[src/rtl/video_pkg.sv]
// Shared video-path types and defaults for the raster sources and the pixel pipeline.
package video_pkg;

  localparam int IMG_W_DEF = 640;
  localparam int IMG_H_DEF = 480;

  typedef logic [11:0] rgb444_t;
  typedef logic [3:0]  grey_t;

  typedef enum logic [1:0] {
    IDLE   = 2'd0,
    ACTIVE = 2'd1,
    GAP    = 2'd2,
    DONE   = 2'd3
  } src_state_t;

  // $clog2 that never returns 0, so degenerate sizes still give a legal vector.
  function automatic int clog2_min1(input int n);
    return (n > 1) ? $clog2(n) : 1;
  endfunction

endpackage

[src/rtl/frame_stream_source_if.sv]
// RAM read port plus the valid-strobe pixel stream of a raster source.
interface frame_stream_source_if
  import video_pkg::*;
#(
  parameter int ADDR_W = 19
) ();

  logic [ADDR_W-1:0] mem_addr;
  logic              mem_rd_en;
  rgb444_t           mem_rdata;
  rgb444_t           pixel_out;
  logic              out_ready;
  logic              sof;
  logic              eol;

  modport master (
    output mem_addr, mem_rd_en, pixel_out, out_ready, sof, eol,
    input  mem_rdata
  );

  modport slave (
    input  mem_addr, mem_rd_en, pixel_out, out_ready, sof, eol,
    output mem_rdata
  );

endinterface

[src/rtl/raster_counter.sv]
// Raster-order x/y walker with a linear address kept in step by increment only.
module raster_counter
  import video_pkg::*;
#(
  parameter int W  = IMG_W_DEF,
  parameter int H  = IMG_H_DEF,
  parameter int XW = clog2_min1(W),
  parameter int YW = clog2_min1(H),
  parameter int AW = clog2_min1(W * H)
) (
  input  logic          clk,
  input  logic          rst,
  input  logic          clear,
  input  logic          advance,
  output logic [XW-1:0] x,
  output logic [YW-1:0] y,
  output logic [AW-1:0] addr,
  output logic          last_x,
  output logic          last_y
);

  assign last_x = (x == XW'(W - 1));
  assign last_y = (y == YW'(H - 1));

  always_ff @(posedge clk) begin
    if (rst || clear) begin
      x    <= '0;
      y    <= '0;
      addr <= '0;
    end else if (advance) begin
      if (last_x) begin
        x <= '0;
        y <= last_y ? '0 : y + YW'(1);
      end else begin
        x <= x + XW'(1);
      end
      // Wrap at the frame end so the address never leaves the image.
      addr <= (last_x && last_y) ? '0 : addr + AW'(1);
    end
  end

endmodule

[src/rtl/frame_stream_source.sv]
// Streams a stored RGB444 frame from synchronous RAM as a raster-order valid-strobe pixel stream.
//
// state  | meaning
// IDLE   | waiting for start
// ACTIVE | one RAM read per cycle along the current line
// GAP    | H_GAP idle cycles between lines
// DONE   | frame bookkeeping; in continuous mode it also reads pixel (0,0) of the next frame
module frame_stream_source
  import video_pkg::*;
#(
  parameter int IMG_W      = IMG_W_DEF,
  parameter int IMG_H      = IMG_H_DEF,
  parameter int H_GAP      = 0,
  parameter int CONTINUOUS = 0,
  parameter int ADDR_W     = clog2_min1(IMG_W * IMG_H)
) (
  input  logic        clk,
  input  logic        rst,
  input  logic        start,
  output logic        busy,
  output logic [15:0] frame_cnt,
  frame_stream_source_if.master bus
);

  localparam logic [1:0] ST_IDLE   = IDLE;
  localparam logic [1:0] ST_ACTIVE = ACTIVE;
  localparam logic [1:0] ST_GAP    = GAP;
  localparam logic [1:0] ST_DONE   = DONE;

  localparam int XW = clog2_min1(IMG_W);
  localparam int YW = clog2_min1(IMG_H);
  localparam int GW = clog2_min1(H_GAP);
  localparam logic [GW-1:0] GAP_LOAD = GW'((H_GAP > 0) ? H_GAP - 1 : 0);

  logic [1:0]        state, state_nx, step_nx;
  logic              reading, clear;
  logic [XW-1:0]     x;
  logic [YW-1:0]     y;
  logic [ADDR_W-1:0] addr;
  logic              last_x, last_y;
  logic [GW-1:0]     gap_cnt;
  rgb444_t           pix_hold;

  raster_counter #(
    .W  (IMG_W),
    .H  (IMG_H),
    .XW (XW),
    .YW (YW),
    .AW (ADDR_W)
  ) u_raster (
    .clk     (clk),
    .rst     (rst),
    .clear   (clear),
    .advance (reading),
    .x       (x),
    .y       (y),
    .addr    (addr),
    .last_x  (last_x),
    .last_y  (last_y)
  );

  // Back-to-back continuous frames: DONE issues the first read of the next frame.
  assign reading = (state == ST_ACTIVE) || ((CONTINUOUS != 0) && (state == ST_DONE));
  assign clear   = (state == ST_IDLE) && start;
  assign busy    = (state != ST_IDLE);

  always_comb begin
    if (last_x && last_y)           step_nx = ST_DONE;
    else if (last_x && (H_GAP > 0)) step_nx = ST_GAP;
    else                            step_nx = ST_ACTIVE;
  end

  always_comb begin
    state_nx = state;
    case (state)
      ST_IDLE:   if (start) state_nx = ST_ACTIVE;
      ST_ACTIVE: state_nx = step_nx;
      ST_GAP:    if (gap_cnt == '0) state_nx = ST_ACTIVE;
      ST_DONE:   state_nx = (CONTINUOUS != 0) ? step_nx : ST_IDLE;
      default:   state_nx = ST_IDLE;
    endcase
  end

  always_ff @(posedge clk) begin
    if (rst) begin
      state     <= ST_IDLE;
      gap_cnt   <= '0;
      frame_cnt <= '0;
    end else begin
      state <= state_nx;
      if (reading && (step_nx == ST_GAP)) gap_cnt <= GAP_LOAD;
      else if ((state == ST_GAP) && (gap_cnt != '0)) gap_cnt <= gap_cnt - GW'(1);
      if (state == ST_DONE) frame_cnt <= frame_cnt + 16'd1;
    end
  end

  assign bus.mem_rd_en = reading;
  assign bus.mem_addr  = addr;

  always_ff @(posedge clk) begin
    if (rst) begin
      bus.out_ready <= 1'b0;
      bus.sof       <= 1'b0;
      bus.eol       <= 1'b0;
      pix_hold      <= '0;
    end else begin
      bus.out_ready <= reading;
      bus.sof       <= reading && (x == '0) && (y == '0);
      bus.eol       <= reading && last_x;
      if (bus.out_ready) pix_hold <= bus.mem_rdata;
    end
  end

  // RAM data lands in the strobe cycle; hold it afterwards so idle cycles show the last pixel.
  assign bus.pixel_out = bus.out_ready ? bus.mem_rdata : pix_hold;

endmodule

[src/flat_wrapper.sv]
// flat-port wrapper written by rule: the top's interface ports become plain ports
module frame_stream_source_flat import video_pkg::*;
#(
  parameter int IMG_W      = IMG_W_DEF,
  parameter int IMG_H      = IMG_H_DEF,
  parameter int H_GAP      = 0,
  parameter int CONTINUOUS = 0,
  parameter int ADDR_W     = clog2_min1(IMG_W * IMG_H)
)
  (clk, rst, start, busy, frame_cnt, bus_mem_addr, bus_mem_rd_en, bus_pixel_out, bus_out_ready, bus_sof, bus_eol, bus_mem_rdata);
  frame_stream_source_if #(.ADDR_W(ADDR_W)) bus_i ();
  input  logic clk;
  input  logic rst;
  input  logic start;
  output logic busy;
  output logic [15:0] frame_cnt;
  output wire logic [$bits(bus_i.mem_addr)-1:0] bus_mem_addr;
  output wire logic [$bits(bus_i.mem_rd_en)-1:0] bus_mem_rd_en;
  output wire logic [$bits(bus_i.pixel_out)-1:0] bus_pixel_out;
  output wire logic [$bits(bus_i.out_ready)-1:0] bus_out_ready;
  output wire logic [$bits(bus_i.sof)-1:0] bus_sof;
  output wire logic [$bits(bus_i.eol)-1:0] bus_eol;
  input wire logic [$bits(bus_i.mem_rdata)-1:0] bus_mem_rdata;
  assign bus_mem_addr = bus_i.mem_addr;
  assign bus_mem_rd_en = bus_i.mem_rd_en;
  assign bus_pixel_out = bus_i.pixel_out;
  assign bus_out_ready = bus_i.out_ready;
  assign bus_sof = bus_i.sof;
  assign bus_eol = bus_i.eol;
  assign bus_i.mem_rdata = bus_mem_rdata;
  frame_stream_source #(.IMG_W(IMG_W), .IMG_H(IMG_H), .H_GAP(H_GAP), .CONTINUOUS(CONTINUOUS), .ADDR_W(ADDR_W)) u_core (.clk(clk), .rst(rst), .start(start), .busy(busy), .frame_cnt(frame_cnt), .bus(bus_i));
endmodule
[config.mk]
export PLATFORM = asap7
export DESIGN_NAME = frame_stream_source_flat
export DESIGN_NICKNAME = d
export VERILOG_FILES = /design/src/rtl/video_pkg.sv /design/src/rtl/frame_stream_source_if.sv /design/src/rtl/raster_counter.sv /design/src/rtl/frame_stream_source.sv /design/src/flat_wrapper.sv
export SDC_FILE = /design/constraint.sdc
export NUM_CORES = 1
export LEC_CHECK = 0
export BUFFER_PORTS_ARGS = -buffer_cell BUFx4_ASAP7_75t_R
export CAP_MARGIN = 10
export CORE_MARGIN = 1
export CORE_UTILIZATION = 45
export CORNER = BC
export CTS_BUF_LIST = BUFx4_ASAP7_75t_R BUFx8_ASAP7_75t_R
export CTS_CLUSTER_SIZE = 10
export DETAILED_ROUTE_END_ITERATION = 10
export GPL_TIMING_DRIVEN = 0
export PLACE_DENSITY = 0.74
export RECOVER_POWER = 25
export SYNTH_ARGS = -nofsm -noshare
export SYNTH_HDL_FRONTEND = slang
export SYNTH_SLANG_ARGS = --single-unit
[constraint.sdc]
# times in ps, capacitances in fF
create_clock -name clk -period 290 [get_ports clk]
set_clock_uncertainty 5 [all_clocks]
set_input_delay 29 -clock clk [delete_from_list [all_inputs] [get_ports clk]]
set_output_delay 29 -clock clk [all_outputs]
set_load 0.5 [all_outputs]
==> results of run 1 <==
final cells by class:
type / count / area [µm²]
fill: 570 / 44.0
multi-input combinational: 228 / 23.2
sequential: 72 / 21.0
timing repair buffer: 67 / 6.81
tap: 74 / 2.16
inverter: 45 / 1.98
clock buffer: 13 / 1.47
buffer: 13 / 1.18
clock inverter: 3 / 0.190
flip-flops by register name (all words and copies together), names as in the netlist:
name                  cells
u_core.frame_cnt         16
u_core.u_raster.addr     19
u_core.bus.sof            1
u_core.bus.eol            1
u_core.u_raster.y         9
u_core.bus.out_ready      1
u_core.state              2
u_core.pix_hold          12
u_core.u_raster.x        10
u_core.gap_cnt            1
critical path: cells and delay by family, from the launching register on:
kind | cells | cell delay, ps
buf+inv | 4 | 83
flops | 1 | 41
simple gates | 1 | 37
power by group:
group	switching, mW	internal (mW)
combinational	0.0240	0.0296
sequential	0.00293	0.379
clock	0.129	0.125
total	0.156	0.533
final timing paths:
check,from,end,slack (ps)
max,u_core.state[0],bus_mem_rd_en,47
min,rst,u_core.state[1],3
max reg2reg,u_core.state[0],u_core.frame_cnt[14],52
min reg2reg,u_core.pix_hold[2],u_core.pix_hold[2],41
per-stage QoR:
step | setup WS (ps) | hold slack (ps) | cells | area [µm²] | util [%]
2_1_floorplan | 65.7 | 20.0 | 358 | 47.3 | -
3_3_place_gp | 56.8 | 40.5 | 498 | 56.2 | 55.2
3_5_place_dp | 55.6 | 40.7 | 498 | 56.2 | 55.2
4_1_cts | 54.1 | 2.35 | 515 | 58.0 | 56.9
5_1_grt | 37.7 | 1.26 | 515 | 58.0 | 56.8
6_report | 47.4 | 3.17 | 515 | 58.0 | 56.8
layer usage:
layer / GRT usage (%) / routed length (µm) / part of all wire (%) / vias to the layer above
M7: 0 / 0 / 0 / -
M6: 0 / 0 / 0 / 0
M5: 2.79 / 43 / 5.3 / 0
M4: 2.41 / 50 / 6.1 / 50
M3: 13.2 / 383 / 47 / 142
M2: 14.7 / 336 / 41 / 1660
M1: - / - / - / 1346
cells by family (layout without fill, tap and decap cells):
kind of cell | count (synthesis) | count (layout) | synth area share, %
xor gates and xnor gates | 22 | 22 | 7.45
and+or+nand+nor | 175 | 175 | 34.1
DFF | 72 | 72 | 44.3
AOI/OAI and AO/OA | 31 | 31 | 7.36
buffers and inverters | 58 | 141 | 6.71
layout by cell type, fill, tap and decap left out:
cell and count:
AO21x1 2, AND4x1 6, OR4x2 1, AND2x2 35, INVx2 3, NOR2x1 2, INVx1 44, OAI21x1 22
OA211x2 1, BUFx4 77, OR3x1 24, AND5x1 1, AND3x2 1, OR4x1 15, INVx3 1, AND3x1 32
AOI21x1 1, BUFx3 1, OR2x2 11, DFFHQNx1 72, OR5x1 11, XNOR2x2 13, BUFx6f 3, NAND2x1 34
BUFx2 10, NOR3x1 2, BUFx8 2, XOR2x2 9, OA21x2 5
==> results_dict.tcl, run 1 <==
set metrics [dict create \
    status "complete, no violations" \
    grt_pass1_vias 3024 \
    die_h_um 12.3 \
    crit_path_top_delay_cell "DFFHQNx1" \
    synth_top_cell_by_area "DFFHQNx1" \
    clockBufferDepth 2 \
    synthTopCellsByCount "DFFHQNx1, INVx1, AND2x2" \
    cp_cell_sequence "BUFx2, INVx1, NAND2x1, INVx1, BUFx4" \
    h-tree-depth 3 \
    antennaDiodeCount 0 \
    dp_hpwl_um 624 \
    port_buffers 66 \
    cp.required_ps 256 \
    overflow 0 \
    synthFlopType "DFFHQNx1" \
    hold_depth 3 \
    fmax_ghz 4.12 \
    start_kind "flop" \
    synth_nets 373 \
    synthCells 358 \
    core_area_um2 102 \
    drc_errors 0 \
    fp.dieW_um 12.3 \
    clk_pin_slew_ps 17 \
    period_share_pct 83.6 \
    clk_latency_ps 46 \
    root_buffer "BUFx4" \
    grt_setup_unrepaired "false" \
    synth_cell_types 26 \
    cts_tree "built" \
    finalSetupViolations 0 \
    ant_nets 0 \
    wl_per_cell_um 1.58 \
    cts_buffers 9 \
    drtPass1Iterations 3 \
    grt.total_usage_pct 6.74 \
    gp_congestion 0.533 \
    async_reset_ff_share_pct 0 \
    drive_gt1_share_pct 39.2 \
    ys_warn_count 1 \
    min_path_type "in2reg" \
    critPathMaxStageDelay_ps 41 \
    std_cell_rows 37 \
    viasPerCell 6.21 \
    drv_slew 0 \
    worst-setup-path-type "reg2out" \
    io_pins 67 \
    worst_slew_pin_slew_ps 58.6 \
    grt_pass1_wl_um 1320 \
    initial_core_util_pct 46.4 \
    dieArea_um2 150 \
    cts_resized 0 \
    cp_max_fo 10 \
    vias 3198 \
    irDropWorstVdd_uv 4480 \
    fin_crit_ps 243 \
    power_uw 689 \
    area_growth_pct 22.4 \
    finalHoldViolCount 0 \
    worstRegToRegCells 6 \
    ys_ff_latch 72 \
    yosysTopAreaCellShare_pct 44.3 \
    cts_setup_buffers 0 \
    synth_most_common_cell "DFFHQNx1" \
    p_leak_nw 38.0 \
    ys_seq_area_share_pct 44.3 \
    syn_area_um2 47.3 \
    maxSlewHeadroom_pct 81.7 \
    synth_area_leaders "DFFHQNx1, AND2x2, NAND2x1" \
    hold_buffers 1 \
    cts.sinks 72 \
    drt_iter0_markers 79 \
    syn_area_per_cell_um2 0.132 \
    crit_top_cell "INVx1" \
    cap_violations 0 \
    drt_wl_total_um 814 \
    worst_setup_path_end_kind "output port" \
    nets 451 \
    arrival_ps 209 \
    powerDensity_mw_per_mm2 11900 \
    grt_max_degree 12 \
    tns_ps 0 \
]
No activity file was read; power rests on OpenSTA's default activity.
==> run 2: changes to the inputs <==
==> constraint.sdc (replaced) <==
# times in ps, capacitances in fF
create_clock -name clk -period 230 [get_ports clk]
set_clock_uncertainty 5 [all_clocks]
set_input_delay 23 -clock clk [delete_from_list [all_inputs] [get_ports clk]]
set_output_delay 23 -clock clk [all_outputs]
set_load 0.5 [all_outputs]
==> run 2 against run 1 <==
Effect of this change:
- die area unchanged
- final cell count up 2.1%
- setup slack worse by 43 ps
- largest cell class unchanged
==> results_dict.tcl, run 2 (synthesis results as in run 1) <==
set metrics [dict create \
    status "complete, no violations" \
    drtPass1Iterations 3 \
    dieArea_um2 150 \
    drive_gt1_share_pct 41.2 \
    p_sw_share_pct 22.7 \
    nets 462 \
    die_h_um 12.3 \
    fp.dieW_um 12.3 \
    hold_depth 4 \
    drt_iter0_markers 67 \
    min_path_type "in2reg" \
    grt_max_degree 12 \
    startpoint "u_core.state[1]" \
    ant_nets 0 \
    powerDensity_mw_per_mm2 14800 \
    fillers 569 \
    cp_cell_sequence "BUFx6f, INVx2, OR5x2, OR3x1, BUFx3, OA21x2, BUFx6f, AND2x2" \
    antennaDiodeCount 0 \
    clk_latency_ps 46 \
    io_pins 67 \
    drt_wl_total_um 829 \
    core_area_um2 102 \
    h-tree-depth 3 \
    largest_reg_flops 19 \
    port_buffers 66 \
    layoutNonFillerInstCount 526 \
    grt_setup_unrepaired "false" \
    critPathMaxStageDelay_ps 43 \
    irDropWorstVdd_uv 5680 \
    cts.sinks 72 \
    viasPerCell 6.07 \
    cp_max_fo 10 \
    drv_slew 0 \
    power_uw 873 \
    place_area_um2 56.2 \
    gp_congestion 0.533 \
    worst_slew_pin_slew_ps 47.3 \
    regMostFlops "u_core.u_raster.addr" \
    place_inst 498 \
    crit_end "u_core.u_raster.addr[15]" \
    fmax_ghz 4.44 \
    clockPowerShare_pct 36.7 \
    dp_hpwl_um 624 \
    finalHoldViolCount 0 \
    initial_core_util_pct 46.4 \
    worst_setup_path_end_kind "flop" \
    arrival_ps 263 \
    combPwrFrac_pct 8.2 \
    switchingPower_uw 198 \
    crit_path_top_delay_cell "OR5x2" \
    grt_pass1_wl_um 1330 \
    worst-setup-path-type "reg2reg" \
    area_growth_pct 24.4 \
    cts_buffers 9 \
    maxSlewHeadroom_pct 85.2 \
    mostFrequentLayoutCells "BUFx4, DFFHQNx1, INVx1" \
    cp.required_ps 268 \
    clockBufferDepth 2 \
    fin_area_um2 58.9 \
    cap_violations 0 \
    internal-power_uw 675 \
    start_kind "flop" \
    cts_tree "built" \
    p_leak_nw 39.2 \
    grt_pass1_vias 3043 \
    std_cell_rows 37 \
    root_buffer "BUFx4" \
    final_common_cell "BUFx4" \
    vias 3191 \
    rr_startpoint "u_core.state[1]" \
    grt.total_usage_pct 6.79 \
    crit_top_cell "BUFx6f" \
    drc_errors 0 \
    wl_per_cell_um 1.58 \
    largestRegisters "u_core.u_raster.addr (19), u_core.frame_cnt (16), u_core.pix_hold (12)" \
    rrSetupSlack_ps 5 \
    finalSetupViolations 0 \
    overflow 0 \
    fin_crit_ps 225 \
    clk_pin_slew_ps 17 \
    period_share_pct 98.0 \
    worstRegToRegCells 8 \
    r2r-end "u_core.u_raster.addr[15]" \
    seqPwrFrac_pct 55.1 \
]
-- run 2: routing by layer --
| metal | GRT usage [%] | wire [µm] |
|---|---|---|
| M7 | 0 | 0 |
| M6 | 0 | 0 |
| M5 | 2.79 | 39 |
| M4 | 2.41 | 50 |
| M3 | 13.3 | 398 |
| M2 | 14.8 | 341 |
-- run 2: per-stage QoR --
step / utilization [%] / setup slack (ps) / hold WS [ps] / setup TNS (ps)
final: 57.8 / 4.61 / 1.24 / 0
after global routing: 57.8 / 0.164 / 0.0436 / 0
after CTS: 57.1 / 0.0878 / 0.261 / 0
after detailed placement: 55.2 / -4.43 / 34.7 / -48.3
after global placement: 55.2 / -3.19 / 34.5 / -26.4
after floorplan: - / 5.74 / 14.0 / 0
-- run 2: critical path: cells and delay by family (launching register included) --
family	cells	cell delay, ps
buffers and inverters	4	67
AND/OR/NAND/NOR	3	81
flip-flops	1	40
AO/OA/AOI/OAI	1	25
-- run 2: worst min path at each step --
| stage | start | end |
|---|---|---|
| 6_report | bus_mem_rdata[8] | u_core.pix_hold[8] |
| 4_1_cts | bus_mem_rdata[9] | u_core.pix_hold[9] |
| 3_3_place_gp | rst | u_core.state[1] |
| 3_5_place_dp | rst | u_core.state[1] |
| 5_1_grt | bus_mem_rdata[11] | u_core.pix_hold[11] |
| 2_1_floorplan | rst | u_core.bus.eol |
-- run 2: final cells by class --
class / instances / area (µm²) / share of cell area (%)
buffer: 13 / 1.20 / 2.03
clock buffer: 13 / 1.47 / 2.50
clock inverter: 3 / 0.190 / 0.322
inverter: 45 / 1.98 / 3.37
multi-input combinational: 228 / 23.2 / 39.5
sequential: 72 / 21.0 / 35.6
tap: 74 / 2.16 / 3.66
timing repair buffer: 78 / 7.67 / 13.0
-- run 2: repair_timing --
item,CTS,global route
endpoints found under the hold margin,2,5
setup endpoints to repair,18,21
hold buffers,2,5
setup buffers,2,3
gates resized for setup,1,1
pin swaps,1,3
-- run 2: power by group through the flow --
stage / logic [mW] / clock network (mW) / registers [mW]
floorplan: 0.0396 / 0 / 0.498
global placement: 0.0678 / 0 / 0.499
detailed placement: 0.0680 / 0 / 0.499
CTS: 0.0702 / 0.325 / 0.481
global route: 0.0750 / 0.338 / 0.481
finish: 0.0717 / 0.320 / 0.481
==> run 3: changes to the inputs <==
--- a/config.mk
+++ b/config.mk
@@ -13,6 +13,7 @@
 export CTS_BUF_LIST = BUFx4_ASAP7_75t_R BUFx8_ASAP7_75t_R
 export CTS_CLUSTER_SIZE = 10
 export DETAILED_ROUTE_END_ITERATION = 10
+export GPL_ROUTABILITY_DRIVEN = 0
 export GPL_TIMING_DRIVEN = 0
 export PLACE_DENSITY = 0.74
 export RECOVER_POWER = 25
==> constraint.sdc (replaced) <==
# times in ps, capacitances in fF
create_clock -name clk -period 230 [get_ports clk]
set_clock_uncertainty 5 [all_clocks]
set_input_delay 0 -clock clk [delete_from_list [all_inputs] [get_ports clk]]
set_output_delay 0 -clock clk [all_outputs]
set_load 0.5 [all_outputs]
==> run 3 against run 2 <==
Effect of this change:
- total power grew 0.91%
- routed wire length grew 2.8%
- final cell count grew 4.9%
- first-iteration DRC count shrank 13%
- critical endpoint unchanged
==> results_dict.tcl, run 3 (synthesis results as in run 1) <==
set metrics [dict create \
    status "complete, no violations" \
    core_area_um2 102 \
    wl_per_cell_um 1.54 \
    fin_area_um2 60.8 \
    cts_tree "built" \
    port_buffers 66 \
    finalHoldViolCount 0 \
    arrival_ps 264 \
    dieArea_um2 150 \
    cp_max_fo 10 \
    place_area_um2 56.2 \
    h-tree-depth 3 \
    cap_violations 0 \
    grt.total_usage_pct 7.04 \
    die_h_um 12.3 \
    drc_errors 0 \
    worstRegToRegCells 8 \
    cp.required_ps 268 \
    clockBufferDepth 2 \
    period_share_pct 98.5 \
    final_common_cell "BUFx4" \
    grt_max_degree 12 \
    start_kind "flop" \
    overflow 0 \
    startpoint "u_core.state[1]" \
    crit_top_cell "BUFx6f" \
    nets 488 \
    clk_pin_slew_ps 17 \
    p_leak_nw 40.5 \
    rr_startpoint "u_core.state[1]" \
    irDropWorstVdd_uv 5540 \
    place_inst 498 \
    powerDensity_mw_per_mm2 14500 \
    grt_pass1_vias 3205 \
    layoutNonFillerInstCount 552 \
    crit_buf_inv 4 \
    dp_hpwl_um 624 \
    power_uw 881 \
    tns_ps 0 \
    crit_cells 8 \
    mostFrequentLayoutCells "BUFx4, DFFHQNx1, INVx1" \
    drtPass1Iterations 3 \
    io_pins 67 \
    drt_iter0_markers 58 \
    regMostFlops "u_core.u_raster.addr" \
    root_buffer "BUFx4" \
    fin_crit_ps 226 \
    fmax_ghz 4.42 \
    grt_pass1_wl_um 1390 \
    initial_core_util_pct 46.4 \
    worst_slew_pin_slew_ps 59.5 \
    rrSetupSlack_ps 4 \
    finalSetupViolations 0 \
    crit_end "u_core.u_raster.addr[15]" \
    crit_family "simple AND/OR/NAND/NOR gates" \
    grt_setup_unrepaired "false" \
    viasPerCell 6.01 \
    std_cell_rows 37 \
    drv_slew 0 \
    fp.dieW_um 12.3 \
    largestRegisters "u_core.u_raster.addr (19), u_core.frame_cnt (16), u_core.pix_hold (12)" \
    drive_gt1_share_pct 44.1 \
    critPathMaxStageDelay_ps 43 \
    cts.sinks 72 \
    vias 3320 \
    largest_reg_flops 19 \
    cp_cell_sequence "BUFx6f, INVx2, OR5x2, OR3x1, BUFx3, OA21x2, BUFx6f, AND2x2" \
    drt_wl_total_um 852 \
    crit_path_top_delay_cell "OR5x2" \
    cts_buffers 9 \
    r2r-end "u_core.u_raster.addr[15]" \
    min_path_type "in2reg" \
    maxSlewHeadroom_pct 81.4 \
    antennaDiodeCount 0 \
    area_growth_pct 28.4 \
    ant_nets 0 \
    worst-setup-path-type "reg2reg" \
    clk_latency_ps 46 \
    worst_setup_path_end_kind "flop" \
]
run 3: how the worst min path moves through the flow:
stage	start	endpoint	slack (ps)	cells after the start
finish	bus_mem_rdata[5]	u_core.pix_hold[5]	2	6
global placement	rst	u_core.state[1]	12	2
detailed placement	rst	u_core.state[1]	12	2
floorplan	rst	u_core.bus.eol	-9	1
global route	bus_mem_rdata[5]	u_core.pix_hold[5]	1	6
CTS	bus_mem_rdata[9]	u_core.pix_hold[9]	0.9	6
run 3: worst reg2reg max path, stage delays in order (launching register included):
cell	delay (ps)
DFFHQNx1	40
BUFx6f	17
INVx2	14
OR5x2	44
OR3x1	22
BUFx3	20
OA21x2	27
BUFx6f	18
AND2x2	17
run 3: routing by layer:
metal	global-route usage (%)	vias to the layer above	wire length [µm]
M5	2.29	0	27
M7	0	-	0
M2	15.2	1703	344
M6	0	0	0
M3	14.3	149	421
M1	-	1420	-
M4	2.49	48	59
run 3: where the power goes:
group / leakage [nW] / switching [mW] / internal, mW / total [mW]
sequential: 11.9 / 0.00332 / 0.478 / 0.481
clock: 1.26 / 0.162 / 0.157 / 0.319
combinational: 27.4 / 0.0339 / 0.0465 / 0.0805
total: 40.5 / 0.199 / 0.682 / 0.881
run 3: cell type report:
class	instances	area, µm²
sequential	72	21.0
clock buffer	13	1.47
multi-input combinational	228	23.2
timing repair buffer	104	9.61
buffer	13	1.20
tap	74	2.16
fill	561	41.2
inverter	45	1.98
clock inverter	3	0.190
run 3: timing repair:
action	in CTS	in global routing
setup endpoints to repair	18	20
gates resized for setup	1	0
setup buffers	2	5
pin swaps	1	2
hold buffers	31	0
endpoints found under the hold margin	37	0
gates cloned	0	0
run 3: through the flow:
step | hold slack, ps | setup WS [ps] | utilization (%)
after global placement | 11.5 | -3.19 | 55.2
after global routing | 1.42 | 0.118 | 59.6
final | 2.12 | 3.52 | 59.6
after CTS | 0.917 | 0.151 | 59.2
after detailed placement | 11.7 | -4.43 | 55.2
after floorplan | -8.99 | 5.74 | -
